<file path="config.mk">
export PLATFORM = ihp-sg13g2
export DESIGN_NAME = alu_pipe_flat
export DESIGN_NICKNAME = d
export VERILOG_FILES = /design/src/rtl/alu_pipe_if.sv /design/src/rtl/alu_pipe.sv /design/src/flat_wrapper.sv
export SDC_FILE = /design/constraint.sdc
export NUM_CORES = 1
export LEC_CHECK = 0
export BUFFER_PORTS_ARGS = -buffer_cell sg13g2_buf_2
export CORE_MARGIN = 17
export CORE_UTILIZATION = 40
export CTS_CLUSTER_SIZE = 6
export DETAILED_ROUTE_END_ITERATION = 8
export MAX_ROUTING_LAYER = Metal4
export SLEW_MARGIN = 5
export SYNTH_ARGS = -nofsm -noshare
export SYNTH_HDL_FRONTEND = slang
export SYNTH_SLANG_ARGS = --single-unit
</file>
<file path="constraint.sdc">
create_clock -name clk -period 2.9 [get_ports clk]
set_input_delay 0.58 -clock clk [delete_from_list [all_inputs] [get_ports clk]]
set_output_delay 0.58 -clock clk [all_outputs]
set_load 0.005 [all_outputs]
</file>
<file path="src/rtl/alu_pipe_if.sv">
// alu_pipe_if: operation and result handshake bundle for alu_pipe.
// master = decode-side driver/writeback consumer, slave = the ALU.
interface alu_pipe_if #(
  parameter int DWIDTH = 16,
  parameter int IWIDTH = 8
);
  logic              in_valid;
  logic              in_ready;
  logic [2:0]        alu_func;
  logic [DWIDTH-1:0] alu_a;
  logic [DWIDTH-1:0] alu_b;
  logic [IWIDTH-1:0] alu_imm;
  logic              out_valid;
  logic              out_ready;
  logic [DWIDTH-1:0] alu_out;
  logic [3:0]        flags;

  modport master (
    output in_valid, alu_func, alu_a, alu_b, alu_imm, out_ready,
    input  in_ready, out_valid, alu_out, flags
  );

  modport slave (
    input  in_valid, alu_func, alu_a, alu_b, alu_imm, out_ready,
    output in_ready, out_valid, alu_out, flags
  );
endinterface

</file>
<file path="src/rtl/alu_pipe.sv">
// alu_pipe: handshaked ALU with a registered result and {N,Z,C,V} flags.
// Optional iterative shift-add multiplier enabled by defining ALU_MUL_EN;
// without it opcode 7 completes in one cycle with a zero result.
module alu_pipe #(
  parameter int DWIDTH = 16,
  parameter int IWIDTH = 8
) (
  input logic       clk,
  input logic       rst_n,
  alu_pipe_if.slave bus
);
  typedef enum logic [2:0] {
    OP_ADD  = 3'd0,
    OP_SUB  = 3'd1,
    OP_ADDI = 3'd2,
    OP_AND  = 3'd3,
    OP_ANDI = 3'd4,
    OP_OR   = 3'd5,
    OP_XOR  = 3'd6,
    OP_MUL  = 3'd7
  } alu_op_e;

  localparam int MSB = DWIDTH - 1;

  alu_op_e           op;
  logic              run;
  logic              idle;
  logic              accept;
  logic              out_xfer;
  logic [DWIDTH-1:0] imm_s;
  logic [DWIDTH-1:0] imm_z;
  logic [DWIDTH-1:0] addend;
  logic [DWIDTH:0]   sum_ext;
  logic [DWIDTH-1:0] diff;
  logic [DWIDTH-1:0] alu_res;
  logic              alu_c;
  logic              alu_v;
  logic [3:0]        alu_flags;

  assign op    = alu_op_e'(bus.alu_func);
  assign imm_s = DWIDTH'($signed(bus.alu_imm));
  assign imm_z = DWIDTH'(bus.alu_imm);

`ifdef ALU_MUL_EN
  typedef enum logic {ST_IDLE, ST_MUL} state_e;
  localparam int CW = $clog2(DWIDTH);

  state_e              state;
  logic [CW-1:0]       cnt;
  logic [2*DWIDTH-1:0] acc;
  logic [2*DWIDTH-1:0] mcand;
  logic [DWIDTH-1:0]   mplier;
  logic [2*DWIDTH-1:0] acc_next;

  assign idle     = (state == ST_IDLE);
  assign acc_next = acc + (mplier[0] ? mcand : '0);
`else
  assign idle = 1'b1;
`endif

  // run keeps in_ready low while reset is held and releases it one edge later
  assign bus.in_ready = run && idle && (!bus.out_valid || bus.out_ready);
  assign accept       = bus.in_valid && bus.in_ready;
  assign out_xfer     = bus.out_valid && bus.out_ready;

  // single-cycle datapath: result and carry/overflow for the offered op
  always_comb begin
    addend  = (op == OP_ADDI) ? imm_s : bus.alu_b;
    sum_ext = {1'b0, bus.alu_a} + {1'b0, addend};
    diff    = bus.alu_a - bus.alu_b;
    alu_res = '0;
    alu_c   = 1'b0;
    alu_v   = 1'b0;
    case (op)
      OP_ADD, OP_ADDI: begin
        alu_res = sum_ext[MSB:0];
        alu_c   = sum_ext[DWIDTH];
        alu_v   = (bus.alu_a[MSB] == addend[MSB]) && (sum_ext[MSB] != bus.alu_a[MSB]);
      end
      OP_SUB: begin
        alu_res = diff;
        alu_c   = bus.alu_a < bus.alu_b;
        alu_v   = (bus.alu_a[MSB] != bus.alu_b[MSB]) && (diff[MSB] != bus.alu_a[MSB]);
      end
      OP_AND:  alu_res = bus.alu_a & bus.alu_b;
      OP_ANDI: alu_res = bus.alu_a & imm_z;
      OP_OR:   alu_res = bus.alu_a | bus.alu_b;
      OP_XOR:  alu_res = bus.alu_a ^ bus.alu_b;
      default: alu_res = '0;
    endcase
  end

  assign alu_flags = {alu_res[MSB], alu_res == '0, alu_c, alu_v};

  // control FSM and result register; a new result overrides the consume-clear
  always_ff @(posedge clk or negedge rst_n) begin
    if (!rst_n) begin
      run           <= 1'b0;
      bus.out_valid <= 1'b0;
      bus.alu_out   <= '0;
      bus.flags     <= '0;
`ifdef ALU_MUL_EN
      state  <= ST_IDLE;
      cnt    <= '0;
      acc    <= '0;
      mcand  <= '0;
      mplier <= '0;
`endif
    end else begin
      run <= 1'b1;
      if (out_xfer) bus.out_valid <= 1'b0;
`ifdef ALU_MUL_EN
      case (state)
        ST_IDLE: begin
          if (accept) begin
            if (op == OP_MUL) begin
              mcand  <= {{DWIDTH{1'b0}}, bus.alu_a};
              mplier <= bus.alu_b;
              acc    <= '0;
              cnt    <= '0;
              state  <= ST_MUL;
            end else begin
              bus.alu_out   <= alu_res;
              bus.flags     <= alu_flags;
              bus.out_valid <= 1'b1;
            end
          end
        end
        ST_MUL: begin
          acc    <= acc_next;
          mcand  <= mcand << 1;
          mplier <= mplier >> 1;
          cnt    <= cnt + CW'(1);
          if (cnt == CW'(DWIDTH - 1)) begin
            bus.alu_out   <= acc_next[MSB:0];
            bus.flags     <= {acc_next[MSB], acc_next[MSB:0] == '0,
                              |acc_next[2*DWIDTH-1:DWIDTH], 1'b0};
            bus.out_valid <= 1'b1;
            state         <= ST_IDLE;
          end
        end
        default: state <= ST_IDLE;
      endcase
`else
      if (accept) begin
        bus.alu_out   <= alu_res;
        bus.flags     <= alu_flags;
        bus.out_valid <= 1'b1;
      end
`endif
    end
  end
endmodule

</file>
<file path="src/flat_wrapper.sv">
// flat-port wrapper written by rule: the top's interface ports become plain ports
module alu_pipe_flat 
#(
  parameter int DWIDTH = 16,
  parameter int IWIDTH = 8
)
  (clk, rst_n, bus_in_valid, bus_alu_func, bus_alu_a, bus_alu_b, bus_alu_imm, bus_out_ready, bus_in_ready, bus_out_valid, bus_alu_out, bus_flags);
  alu_pipe_if #(.DWIDTH(DWIDTH), .IWIDTH(IWIDTH)) bus_i ();
  input logic clk;
  input logic rst_n;
  input wire logic [$bits(bus_i.in_valid)-1:0] bus_in_valid;
  input wire logic [$bits(bus_i.alu_func)-1:0] bus_alu_func;
  input wire logic [$bits(bus_i.alu_a)-1:0] bus_alu_a;
  input wire logic [$bits(bus_i.alu_b)-1:0] bus_alu_b;
  input wire logic [$bits(bus_i.alu_imm)-1:0] bus_alu_imm;
  input wire logic [$bits(bus_i.out_ready)-1:0] bus_out_ready;
  output wire logic [$bits(bus_i.in_ready)-1:0] bus_in_ready;
  output wire logic [$bits(bus_i.out_valid)-1:0] bus_out_valid;
  output wire logic [$bits(bus_i.alu_out)-1:0] bus_alu_out;
  output wire logic [$bits(bus_i.flags)-1:0] bus_flags;
  assign bus_i.in_valid = bus_in_valid;
  assign bus_i.alu_func = bus_alu_func;
  assign bus_i.alu_a = bus_alu_a;
  assign bus_i.alu_b = bus_alu_b;
  assign bus_i.alu_imm = bus_alu_imm;
  assign bus_i.out_ready = bus_out_ready;
  assign bus_in_ready = bus_i.in_ready;
  assign bus_out_valid = bus_i.out_valid;
  assign bus_alu_out = bus_i.alu_out;
  assign bus_flags = bus_i.flags;
  alu_pipe #(.DWIDTH(DWIDTH), .IWIDTH(IWIDTH)) u_core (.clk(clk), .rst_n(rst_n), .bus(bus_i));
endmodule
</file>
==> results.sh, run 1 <==
export IMPL_multi_input_area_sq_um=5371
export IMPL_relSlewSlack=0.8724
export IMPL_fin_ws_ns=0.1306
export IMPL_setup_viol=0
export IMPL_final_seq_area_sq_um=1029
export IMPL_crit_buf_inv=4
export IMPL_drive_above_1_share=0.1155
export IMPL_cp_top_family="compound AO/OA/AOI/OAI gates"
export IMPL_fin_area_sq_um=8054
export IMPL_overflow=0
export IMPL_syn_num_nets=697
export IMPL_finClkSkew_ns=0.002566
export IMPL_wl_metal3_um=8859
export IMPL_path_clk_slew_ns=0.04
export IMPL_final_nets=808
export IMPL_gp_congestion=0.6550
export IMPL_ys_types=34
export IMPL_metal2Wirelength_um=9338
export IMPL_vias=5133
export IMPL_tritoncts="done"
export IMPL_fin_crit_sh=0.9550
export IMPL_antenna_found_initial=0
export IMPL_synth_cells=650
export IMPL_clockRootBuffer="buf_4"
export IMPL_synthTopCellsByArea="dfrbpq_1 15%, o21ai_1 14%, nand2_1 6.3%"
export IMPL_grt_setup_unrepaired="false"
export IMPL_ys_flop_type="dfrbpq_1"
export IMPL_metal4_length_um=969
export IMPL_vias_per_cell=6.736
export IMPL_syn_mean_instance_area_sq_um=10.91
export IMPL_die_h_um=167.1
export IMPL_area_growth_pct=13.62
export IMPL_start_kind="input port"
export IMPL_core_area_sq_um=17030
export IMPL_worstSkewPairLatency_ns=0.19
export IMPL_nFillCells=1130
export IMPL_whs_ns=0.2858
export IMPL_maxSlewViolCount=0
export IMPL_drc=0
export IMPL_io_buffers=68
export IMPL_peakVddDrop_uv=2549
export IMPL_final_antenna_net_count=0
export IMPL_dp_hpwl_um=16110
export IMPL_track_usage=0.1236
export IMPL_crit_fanout=5
export IMPL_fin_crit_ns=2.769
export IMPL_drt_iter0_markers=392
export IMPL_syn_cell_area_sq_um=7089
export IMPL_grt_pass1_wl_um=30020
export IMPL_pre_cts_ws_ns=-0.05269
export IMPL_post_drt_wl_per_cell_um=25.15
export IMPL_clockBufferDepth=2
export IMPL_tightest_slew_ns=0.3201
export IMPL_clock_fmax_ghz=0.3611
export IMPL_cp_arrival_ns=2.84
export IMPL_max_stage_delay_ns=0.26
export IMPL_die_area_sq_um=27930
export IMPL_htreeDepth=2
export IMPL_synth_top_area_share=0.1451
export IMPL_synth_top_area_cell="dfrbpq_1"
export IMPL_criticalPathCategory="input port to flip-flop"
export IMPL_run_status="finished clean"
export IMPL_ys_seq_elements=21
export IMPL_min_path_cells=2
export IMPL_cts_resized=0
export IMPL_first_global_vias=4892
export IMPL_power_density_nw_per_um2=137.9
export IMPL_start_util=0.4163
export IMPL_critPathRequiredTime_ns=2.97
export IMPL_clock_sinks=21
export IMPL_dr_max_layer_used="Metal4"
export IMPL_grt_max_degree=9
export IMPL_worst_hold_path_type="flip-flop to flip-flop"
export IMPL_hold_violations=0
export IMPL_cpMaxStageDelayCell="a221oi_1"
export IMPL_num_antenna_cells=0
export IMPL_synth_most_common_cell="o21ai_1"
export IMPL_cp_depth=16
export IMPL_drv_cap=0
export IMPL_tap_cells=0
export IMPL_postPlaceCellArea_sq_um=7949
export IMPL_drv_fanout=0
export IMPL_yosys_warnings=1
export IMPL_num_io_pins=69
export IMPL_worst_setup_path_end_kind="flip-flop"
export IMPL_reg2regPathDepth=10
export IMPL_seq_area_frac_synth=0.1451
export IMPL_yosys_top_cells_count="109 x o21ai_1, 62 x nand2_1, 48 x a21oi_1, 48 x buf_1, 37 x nor2_1"
export IMPL_wirelength_um=19170
export IMPL_power_leakage_nw=584.3
export IMPL_worstPathCellList="buf_2, or2_1, buf_1, o21ai_1, a21oi_1, or4_1, a221oi_1, o21ai_1, buf_1, a221oi_1, buf_2, nor3_1, mux2_1, or4_1, a21oi_1, a21o_1"
export IMPL_die_w_um=167.1
export IMPL_first_pass_iters=5
export IMPL_rows=34
export IMPL_cts_buffers=5
==> layout make-up <==
type | count | share of cell area
Clock inverter | 3 | 0.002027
Sequential cell | 21 | 0.1277
Tie cell | 1 | 0.0009011
Timing Repair Buffer | 167 | 0.1739
Inverter | 29 | 0.01960
Clock buffer | 5 | 0.009011
Multi-Input combinational cell | 536 | 0.6668
==> cell families (layout without fill, tap and decap cells) <==
kind of cell | after synthesis | after routing | share of synthesized area
flip-flops | 21 | 21 | 0.1451
AND/OR/NAND/NOR | 280 | 280 | 0.3617
XOR/XNOR | 24 | 24 | 0.04915
multiplexers | 14 | 14 | 0.03584
other | 1 | 1 | 0.001024
buffers and inverters | 92 | 204 | 0.09625
AO/OA/AOI/OAI | 218 | 218 | 0.3109
==> power breakdown <==
| group | switching, mW | total [mW] | internal, mW |
|---|---|---|---|
| combinational | 0.286 | 0.504 | 0.218 |
| clock | 0.0623 | 0.129 | 0.0665 |
| sequential | 0.0172 | 0.477 | 0.460 |
==> layout by cell type, fill, tap and decap left out <==
cell / count
a21o_1: 18
a21o_2: 2
a21oi_1: 48
a21oi_2: 1
a221oi_1: 20
a22oi_1: 20
and2_1: 24
and3_1: 15
and4_1: 5
buf_1: 90
buf_2: 73
buf_4: 6
buf_8: 3
dfrbpq_1: 21
inv_1: 32
mux2_1: 14
nand2_1: 62
nand2b_1: 18
nand3_1: 31
nand3b_1: 3
nand4_1: 17
nor2_1: 37
nor2_2: 2
nor2b_1: 15
nor2b_2: 1
nor3_1: 19
nor4_1: 8
o21ai_1: 109
or2_1: 10
or3_1: 7
or4_1: 6
tiehi: 1
xnor2_1: 19
xor2_1: 5
==> through the flow <==
stage / cells / utilization / TNS, ns / power [mW]
finish: 762 / 0.4730 / 0 / 1.111
global route: 762 / 0.4730 / 0 / 1.177
CTS: 760 / 0.4721 / 0 / 1.107
detailed placement: 752 / 0.4669 / -0.1022 / 0.9764
global placement: 752 / 0.4669 / 0 / 0.9651
floorplan: 650 / - / 0 / 0.8017
==> flip-flops by register name, summed over array words and instances, names as in the netlist <==
register / cells
u_core.bus.flags: 4
u_core.bus.alu_out: 15
u_core.bus.out_valid: 1
u_core.run: 1
==> per-layer routing <==
layer	vias to the layer above	track usage
Metal3	223	0.1451
Metal1	2559	-
Metal2	2351	0.2188
Metal4	0	0
Metal5	-	-
==> worst min-delay path: cells and delay by family, from the launching register on <==
kind / cells / cell delay [ns]
flops: 1 / 0.18
compound gates: 1 / 0.04
simple gates: 1 / 0.04
==> path summary, 6_finish.rpt <==
path / startpoint / end / slack, ns
worst max register to register: u_core.bus.out_valid / u_core.bus.flags[2] / 1.04
worst max-delay path: bus_alu_func[2] / u_core.bus.alu_out[14] / 0.13
worst min register to register: u_core.bus.alu_out[1] / u_core.bus.alu_out[1] / 0.29
min in group asynchronous: rst_n / u_core.bus.alu_out[10] / 0.64
worst min-delay path: u_core.bus.alu_out[1] / u_core.bus.alu_out[1] / 0.29
max in group asynchronous: rst_n / u_core.bus.flags[1] / 1.97
==> what timing repair did <==
action                                  in CTS  in global routing
setup buffers                                0                  2
endpoints found under the setup margin       0                  3
hold buffers                                 0                  0
hold endpoints to repair                     0                  0
(Power assumes the default switching activity.)
==> inputs of run 2 (changes only) <==
--- a/config.mk
+++ b/config.mk
@@ -6,11 +6,12 @@
 export NUM_CORES = 1
 export LEC_CHECK = 0
 export BUFFER_PORTS_ARGS = -buffer_cell sg13g2_buf_2
+export CAP_MARGIN = 10
 export CORE_MARGIN = 17
-export CORE_UTILIZATION = 40
+export CORE_UTILIZATION = 61
 export CTS_CLUSTER_SIZE = 6
 export DETAILED_ROUTE_END_ITERATION = 8
-export MAX_ROUTING_LAYER = Metal4
+export PLACE_DENSITY = 0.84
 export SLEW_MARGIN = 5
 export SYNTH_ARGS = -nofsm -noshare
 export SYNTH_HDL_FRONTEND = slang
==> results.sh, run 2 (synthesized netlist as in run 1, its figures left out) <==
export IMPL_cts_buffers=5
export IMPL_first_global_vias=4746
export IMPL_antenna_found_initial=0
export IMPL_htreeDepth=2
export IMPL_final_antenna_net_count=0
export IMPL_max_stage_delay_ns=0.22
export IMPL_whs_ns=0.2859
export IMPL_grt_pass1_wl_um=28660
export IMPL_worstSkewPairLatency_ns=0.18
export IMPL_overflow=0
export IMPL_clock_sinks=21
export IMPL_path_clk_slew_ns=0.04
export IMPL_cts_resized=0
export IMPL_worstPathCellList="buf_2, or2_1, buf_1, buf_1, o21ai_1, nand4_1, buf_2, nand4_1, nand4_1, o21ai_1, a21o_2, a21o_1, mux2_1, or4_1, a21oi_1, a21o_1"
export IMPL_drv_cap=0
export IMPL_maxSlewViolCount=0
export IMPL_total_power_mw=1.102
export IMPL_post_drt_wl_per_cell_um=24.43
export IMPL_worst_setup_path_end_kind="flip-flop"
export IMPL_crit_fanout=6
export IMPL_instances_no_fill=753
export IMPL_tightest_slew_ns=0.2962
export IMPL_drv_fanout=0
export IMPL_fin_crit_ns=2.734
export IMPL_clock_fmax_ghz=0.3658
export IMPL_die_h_um=141.8
export IMPL_drt_iter0_markers=570
export IMPL_cts_hold_buffers=0
export IMPL_num_io_pins=69
export IMPL_power_leakage_nw=249.4
export IMPL_reg_largest_list="u_core.bus.alu_out (15), u_core.bus.flags (4)"
export IMPL_layout_commonest_cell="o21ai_1"
export IMPL_critPathRequiredTime_ns=2.97
export IMPL_place_inst=744
export IMPL_dp_hpwl_um=15370
export IMPL_start_util=0.6229
export IMPL_die_area_sq_um=20110
export IMPL_tap_cells=0
export IMPL_setup_tns_ns=0
export IMPL_clockRootBuffer="buf_4"
export IMPL_drive_above_1_share=0.1182
export IMPL_core_area_sq_um=11380
export IMPL_run_status="finished clean"
export IMPL_start_kind="input port"
export IMPL_hold_violations=0
export IMPL_utilization=0.6979
export IMPL_die_w_um=141.8
export IMPL_rows=28
export IMPL_vias=5265
export IMPL_first_pass_iters=5
export IMPL_cp_top_family="compound AO/OA/AOI/OAI gates"
export IMPL_cpMaxStageDelayCell="or4_1"
export IMPL_power_density_nw_per_um2=138.7
export IMPL_peakVddDrop_uv=2126
export IMPL_fin_crit_sh=0.9426
export IMPL_drc=0
export IMPL_crit_buf_inv=4
export IMPL_setup_viol=0
export IMPL_wirelength_um=18400
export IMPL_grt_max_degree=9
export IMPL_finClkSkew_ns=0.002878
export IMPL_gp_congestion=0.5469
export IMPL_worst_hold_path_type="flip-flop to flip-flop"
export IMPL_num_antenna_cells=0
export IMPL_grt_setup_unrepaired="false"
export IMPL_cp_arrival_ns=2.81
export IMPL_track_usage=0.1193
export IMPL_area_growth_pct=12.03
export IMPL_final_cell_mix="109 x o21ai_1, 80 x buf_1, 78 x buf_2"
export IMPL_io_buffers=68
export IMPL_criticalPathCategory="input port to flip-flop"
export IMPL_relSlewSlack=0.8819
export IMPL_clockBufferDepth=2
export IMPL_cpMostUsedCell="nand4_1"
export IMPL_final_nets=799
export IMPL_top_register="u_core.bus.alu_out"
export IMPL_vias_per_cell=6.992
export IMPL_tritoncts="done"
export IMPL_largest_reg_flops=15
==> run 2: what timing repair did <==
item | 4_1_cts | 5_1_grt
hold endpoints to repair | 0 | 0
setup buffers | 0 | 1
endpoints found under the setup margin | 0 | 1
==> run 2: area by class of cell <==
| type | instances | area (sq um) |
|---|---|---|
| Sequential cell | 21 | 1029 |
| Multi-Input combinational cell | 536 | 5371 |
| Fill cell | 624 | 3438 |
| Clock buffer | 5 | 72.58 |
| Tie cell | 1 | 7.258 |
| Clock inverter | 3 | 16.33 |
| Inverter | 29 | 157.9 |
| Timing Repair Buffer | 158 | 1288 |
==> run 2: path summary, 6_finish.rpt <==
kind / slack [ns] / end / from / cells past startpoint
hold / removal: 0.29 / u_core.bus.alu_out[12] / u_core.bus.alu_out[12] / 2
hold reg to reg: 0.29 / u_core.bus.alu_out[12] / u_core.bus.alu_out[12] / 2
setup / recovery: 0.17 / u_core.bus.alu_out[14] / bus_alu_func[2] / 16
min in group asynchronous: 0.62 / u_core.bus.alu_out[3] / rst_n / 1
max in group asynchronous: 1.75 / u_core.run / rst_n / 3
setup reg to reg: 1.01 / u_core.bus.flags[2] / u_core.bus.out_valid / 10
==> run 2: report_power, final <==
part           switching (mW)  total [mW]  internal (mW)
sequential             0.0175       0.478          0.460
clock                  0.0623       0.129         0.0665
combinational           0.283       0.495          0.212
total                   0.363        1.10          0.739
==> run 2: layer usage <==
metal   routed length, um  global-route usage
Metal5                 60                   0
Metal3               8039              0.1828
Metal4               1786            0.006481
Metal2               8510              0.3021
==> run 2: worst min-delay path, stage by stage (launching register included) <==
cell,delay (ns)
dfrbpq_1,0.18
nand2_1,0.03
o21ai_1,0.04
==> run 2: metrics by stage <==
step                setup WS (ns)  instance area (sq um)
detailed placement        0.01630                   7844
global placement          0.09628                   7844
floorplan                  0.3285                   7089
finish                     0.1664                   7942
CTS                        0.1970                   7933
global route             0.004516                   7942
==> inputs of run 3 (changes only) <==
--- a/config.mk
+++ b/config.mk
@@ -7,11 +7,13 @@
 export LEC_CHECK = 0
 export BUFFER_PORTS_ARGS = -buffer_cell sg13g2_buf_2
 export CAP_MARGIN = 10
+export CELL_PAD_IN_SITES_DETAIL_PLACEMENT = 0
+export CELL_PAD_IN_SITES_GLOBAL_PLACEMENT = 2
 export CORE_MARGIN = 17
-export CORE_UTILIZATION = 61
+export CORE_UTILIZATION = 35
 export CTS_CLUSTER_SIZE = 6
 export DETAILED_ROUTE_END_ITERATION = 8
-export PLACE_DENSITY = 0.84
+export PLACE_DENSITY_LB_ADDON = 0.1
 export SLEW_MARGIN = 5
 export SYNTH_ARGS = -nofsm -noshare
 export SYNTH_HDL_FRONTEND = slang
==> results.sh, run 3 (synthesized netlist as in run 1, its figures left out) <==
export IMPL_run_status="finished clean"
export IMPL_min_path_cells=2
export IMPL_clock_fmax_ghz=0.3642
export IMPL_grt_pass1_wl_um=32510
export IMPL_fin_crit_sh=0.9468
export IMPL_finClkSkew_ns=0.001147
export IMPL_switching_share=0.3192
export IMPL_reg_largest_list="u_core.bus.alu_out (15), u_core.bus.flags (4)"
export IMPL_power_density_nw_per_um2=144.4
export IMPL_power_switching_uw=387.6
export IMPL_maxSlewViolCount=0
export IMPL_hold_violations=0
export IMPL_antenna_found_initial=0
export IMPL_total_power_mw=1.214
export IMPL_drc=0
export IMPL_start_kind="input port"
export IMPL_peakVddDrop_uv=765.2
export IMPL_top_register="u_core.bus.alu_out"
export IMPL_cts_buffers=5
export IMPL_tritoncts="done"
export IMPL_final_nets=840
export IMPL_die_h_um=176.3
export IMPL_start_util=0.3579
export IMPL_layout_commonest_cell="buf_1"
export IMPL_tap_cells=0
export IMPL_core_area_sq_um=19800
export IMPL_die_w_um=176.3
export IMPL_clockBufferDepth=2
export IMPL_vias=5093
export IMPL_cp_arrival_ns=2.75
export IMPL_num_antenna_cells=0
export IMPL_gp_congestion=0.4871
export IMPL_r2r_end="u_core.bus.flags[2]"
export IMPL_vias_per_cell=6.414
export IMPL_setup_viol=0
export IMPL_hold_path_end="u_core.bus.alu_out[5]"
export IMPL_drv_fanout=0
export IMPL_htreeDepth=2
export IMPL_post_drt_wl_per_cell_um=26.08
export IMPL_num_io_pins=69
export IMPL_rows=37
export IMPL_overflow=0
export IMPL_drive_above_1_share=0.1297
export IMPL_first_pass_iters=4
export IMPL_grt_max_degree=9
export IMPL_tightest_slew_ns=0.3418
export IMPL_criticalPathCategory="input port to flip-flop"
export IMPL_critPathRequiredTime_ns=2.91
export IMPL_first_global_vias=5090
export IMPL_final_cell_mix="111 x buf_1, 109 x o21ai_1, 80 x buf_2"
export IMPL_final_antenna_net_count=0
export IMPL_worst_setup_path_end_kind="flip-flop"
export IMPL_worst_r2r_setup_slack_ns=1.07
export IMPL_clock_sinks=21
export IMPL_worstSkewPairLatency_ns=0.14
export IMPL_min_from="u_core.bus.alu_out[5]"
export IMPL_pwr_share_seq=0.394
export IMPL_die_area_sq_um=31090
export IMPL_p_comb_frac=0.437
export IMPL_grt_setup_unrepaired="false"
export IMPL_area_growth_pct=18.61
export IMPL_fin_crit_ns=2.746
export IMPL_drt_iter0_markers=308
export IMPL_timing_rr_start="u_core.bus.out_valid"
export IMPL_dp_hpwl_um=17610
export IMPL_worst_hold_path_type="flip-flop to flip-flop"
export IMPL_nFillCells=1356
export IMPL_whs_ns=0.2795
export IMPL_path_clk_slew_ns=0.03
export IMPL_relSlewSlack=0.8637
export IMPL_clock_power_share=0.169
export IMPL_crit_fanout=8
export IMPL_p_int_uw=825.8
export IMPL_wirelength_um=20710
export IMPL_track_usage=0.08860
export IMPL_power_leakage_nw=736.1
export IMPL_clockRootBuffer="buf_8"
export IMPL_drv_cap=0
export IMPL_reg2regPathDepth=10
export IMPL_largest_reg_flops=15
export IMPL_io_buffers=68
## run 3: cell count changes in the layout (fill, tap and decap cells not counted), sizes merged
| cell | before | now |
|---|---|---|
| buf | 163 | 204 |
## run 3: power by group through the flow
stage          sequential, mW  combinational, mW  clock (mW)
2_1_floorplan           0.480              0.321           0
3_3_place_gp            0.481              0.515           0
3_5_place_dp            0.483              0.518           0
4_1_cts                 0.480              0.520       0.209
5_1_grt                 0.484              0.590       0.224
6_report                0.479              0.530       0.205
## run 3: final cells by class
class | instances | area, sq um | share of cell area
clock buffer | 5 | 117.9 | 0.01403
clock inverter | 3 | 16.33 | 0.001942
inverter | 29 | 157.9 | 0.01877
multi-input combinational | 536 | 5396 | 0.6418
sequential | 21 | 1029 | 0.1224
tie | 1 | 7.258 | 0.0008632
timing repair buffer | 199 | 1684 | 0.2003
## run 3: worst max path at each step
stage / start / endpoint / slack, ns / cells after the start
after global placement: bus_alu_func[0] / u_core.bus.flags[2] / -0.01 / 14
after floorplan: bus_alu_func[0] / u_core.bus.alu_out[14] / 0.33 / 15
after CTS: bus_alu_func[0] / u_core.bus.flags[2] / 0.13 / 16
final: bus_alu_func[2] / u_core.bus.flags[2] / 0.15 / 16
after detailed placement: bus_alu_func[0] / u_core.bus.flags[2] / -0.02 / 17
after global routing: bus_alu_func[2] / u_core.bus.alu_out[14] / 0.0004 / 18
## run 3: metrics by stage
| stage | setup TNS [ns] | instance area (sq um) | worst slack (ns) | instances | utilization |
|---|---|---|---|---|---|
| global route | 0 | 8408 | 0.0003992 | 794 | 0.4246 |
| global placement | -0.01246 | 8116 | -0.01246 | 774 | 0.4098 |
| finish | 0 | 8408 | 0.1544 | 794 | 0.4246 |
| floorplan | 0 | 7089 | 0.3285 | 650 | - |
| CTS | 0 | 8250 | 0.1280 | 782 | 0.4166 |
| detailed placement | -0.02115 | 8116 | -0.02003 | 774 | 0.4098 |
## run 3: per-layer routing
layer / up-vias / GRT usage / wire length, um / share of wire
Metal1: 2623 / - / - / -
Metal2: 2363 / 0.2036 / 9891 / 0.48
Metal3: 105 / 0.1555 / 10240 / 0.49
Metal4: 2 / 0 / 555 / 0.027
Metal5: - / 0 / 19 / 0.00092
## run 3: repair_timing
action | 4_1_cts | 5_1_grt
setup buffers | 0 | 12
hold buffers | 0 | 0
gates resized for setup | 0 | 12
setup endpoints to repair | 0 | 4
hold endpoints to repair | 0 | 0
## run 3: worst max-delay path, stage by stage
cell and delay, ns:
buf_4 0.07, nor2_2 0.19, buf_8 0.14, and3_2 0.16, nor3_2 0.04, or4_1 0.22
a221oi_1 0.15, buf_2 0.13, o21ai_1 0.11, a221oi_1 0.20, buf_2 0.16, nor3_2 0.05
a221oi_1 0.16, and4_1 0.19, nand3_1 0.09, o21ai_1 0.11
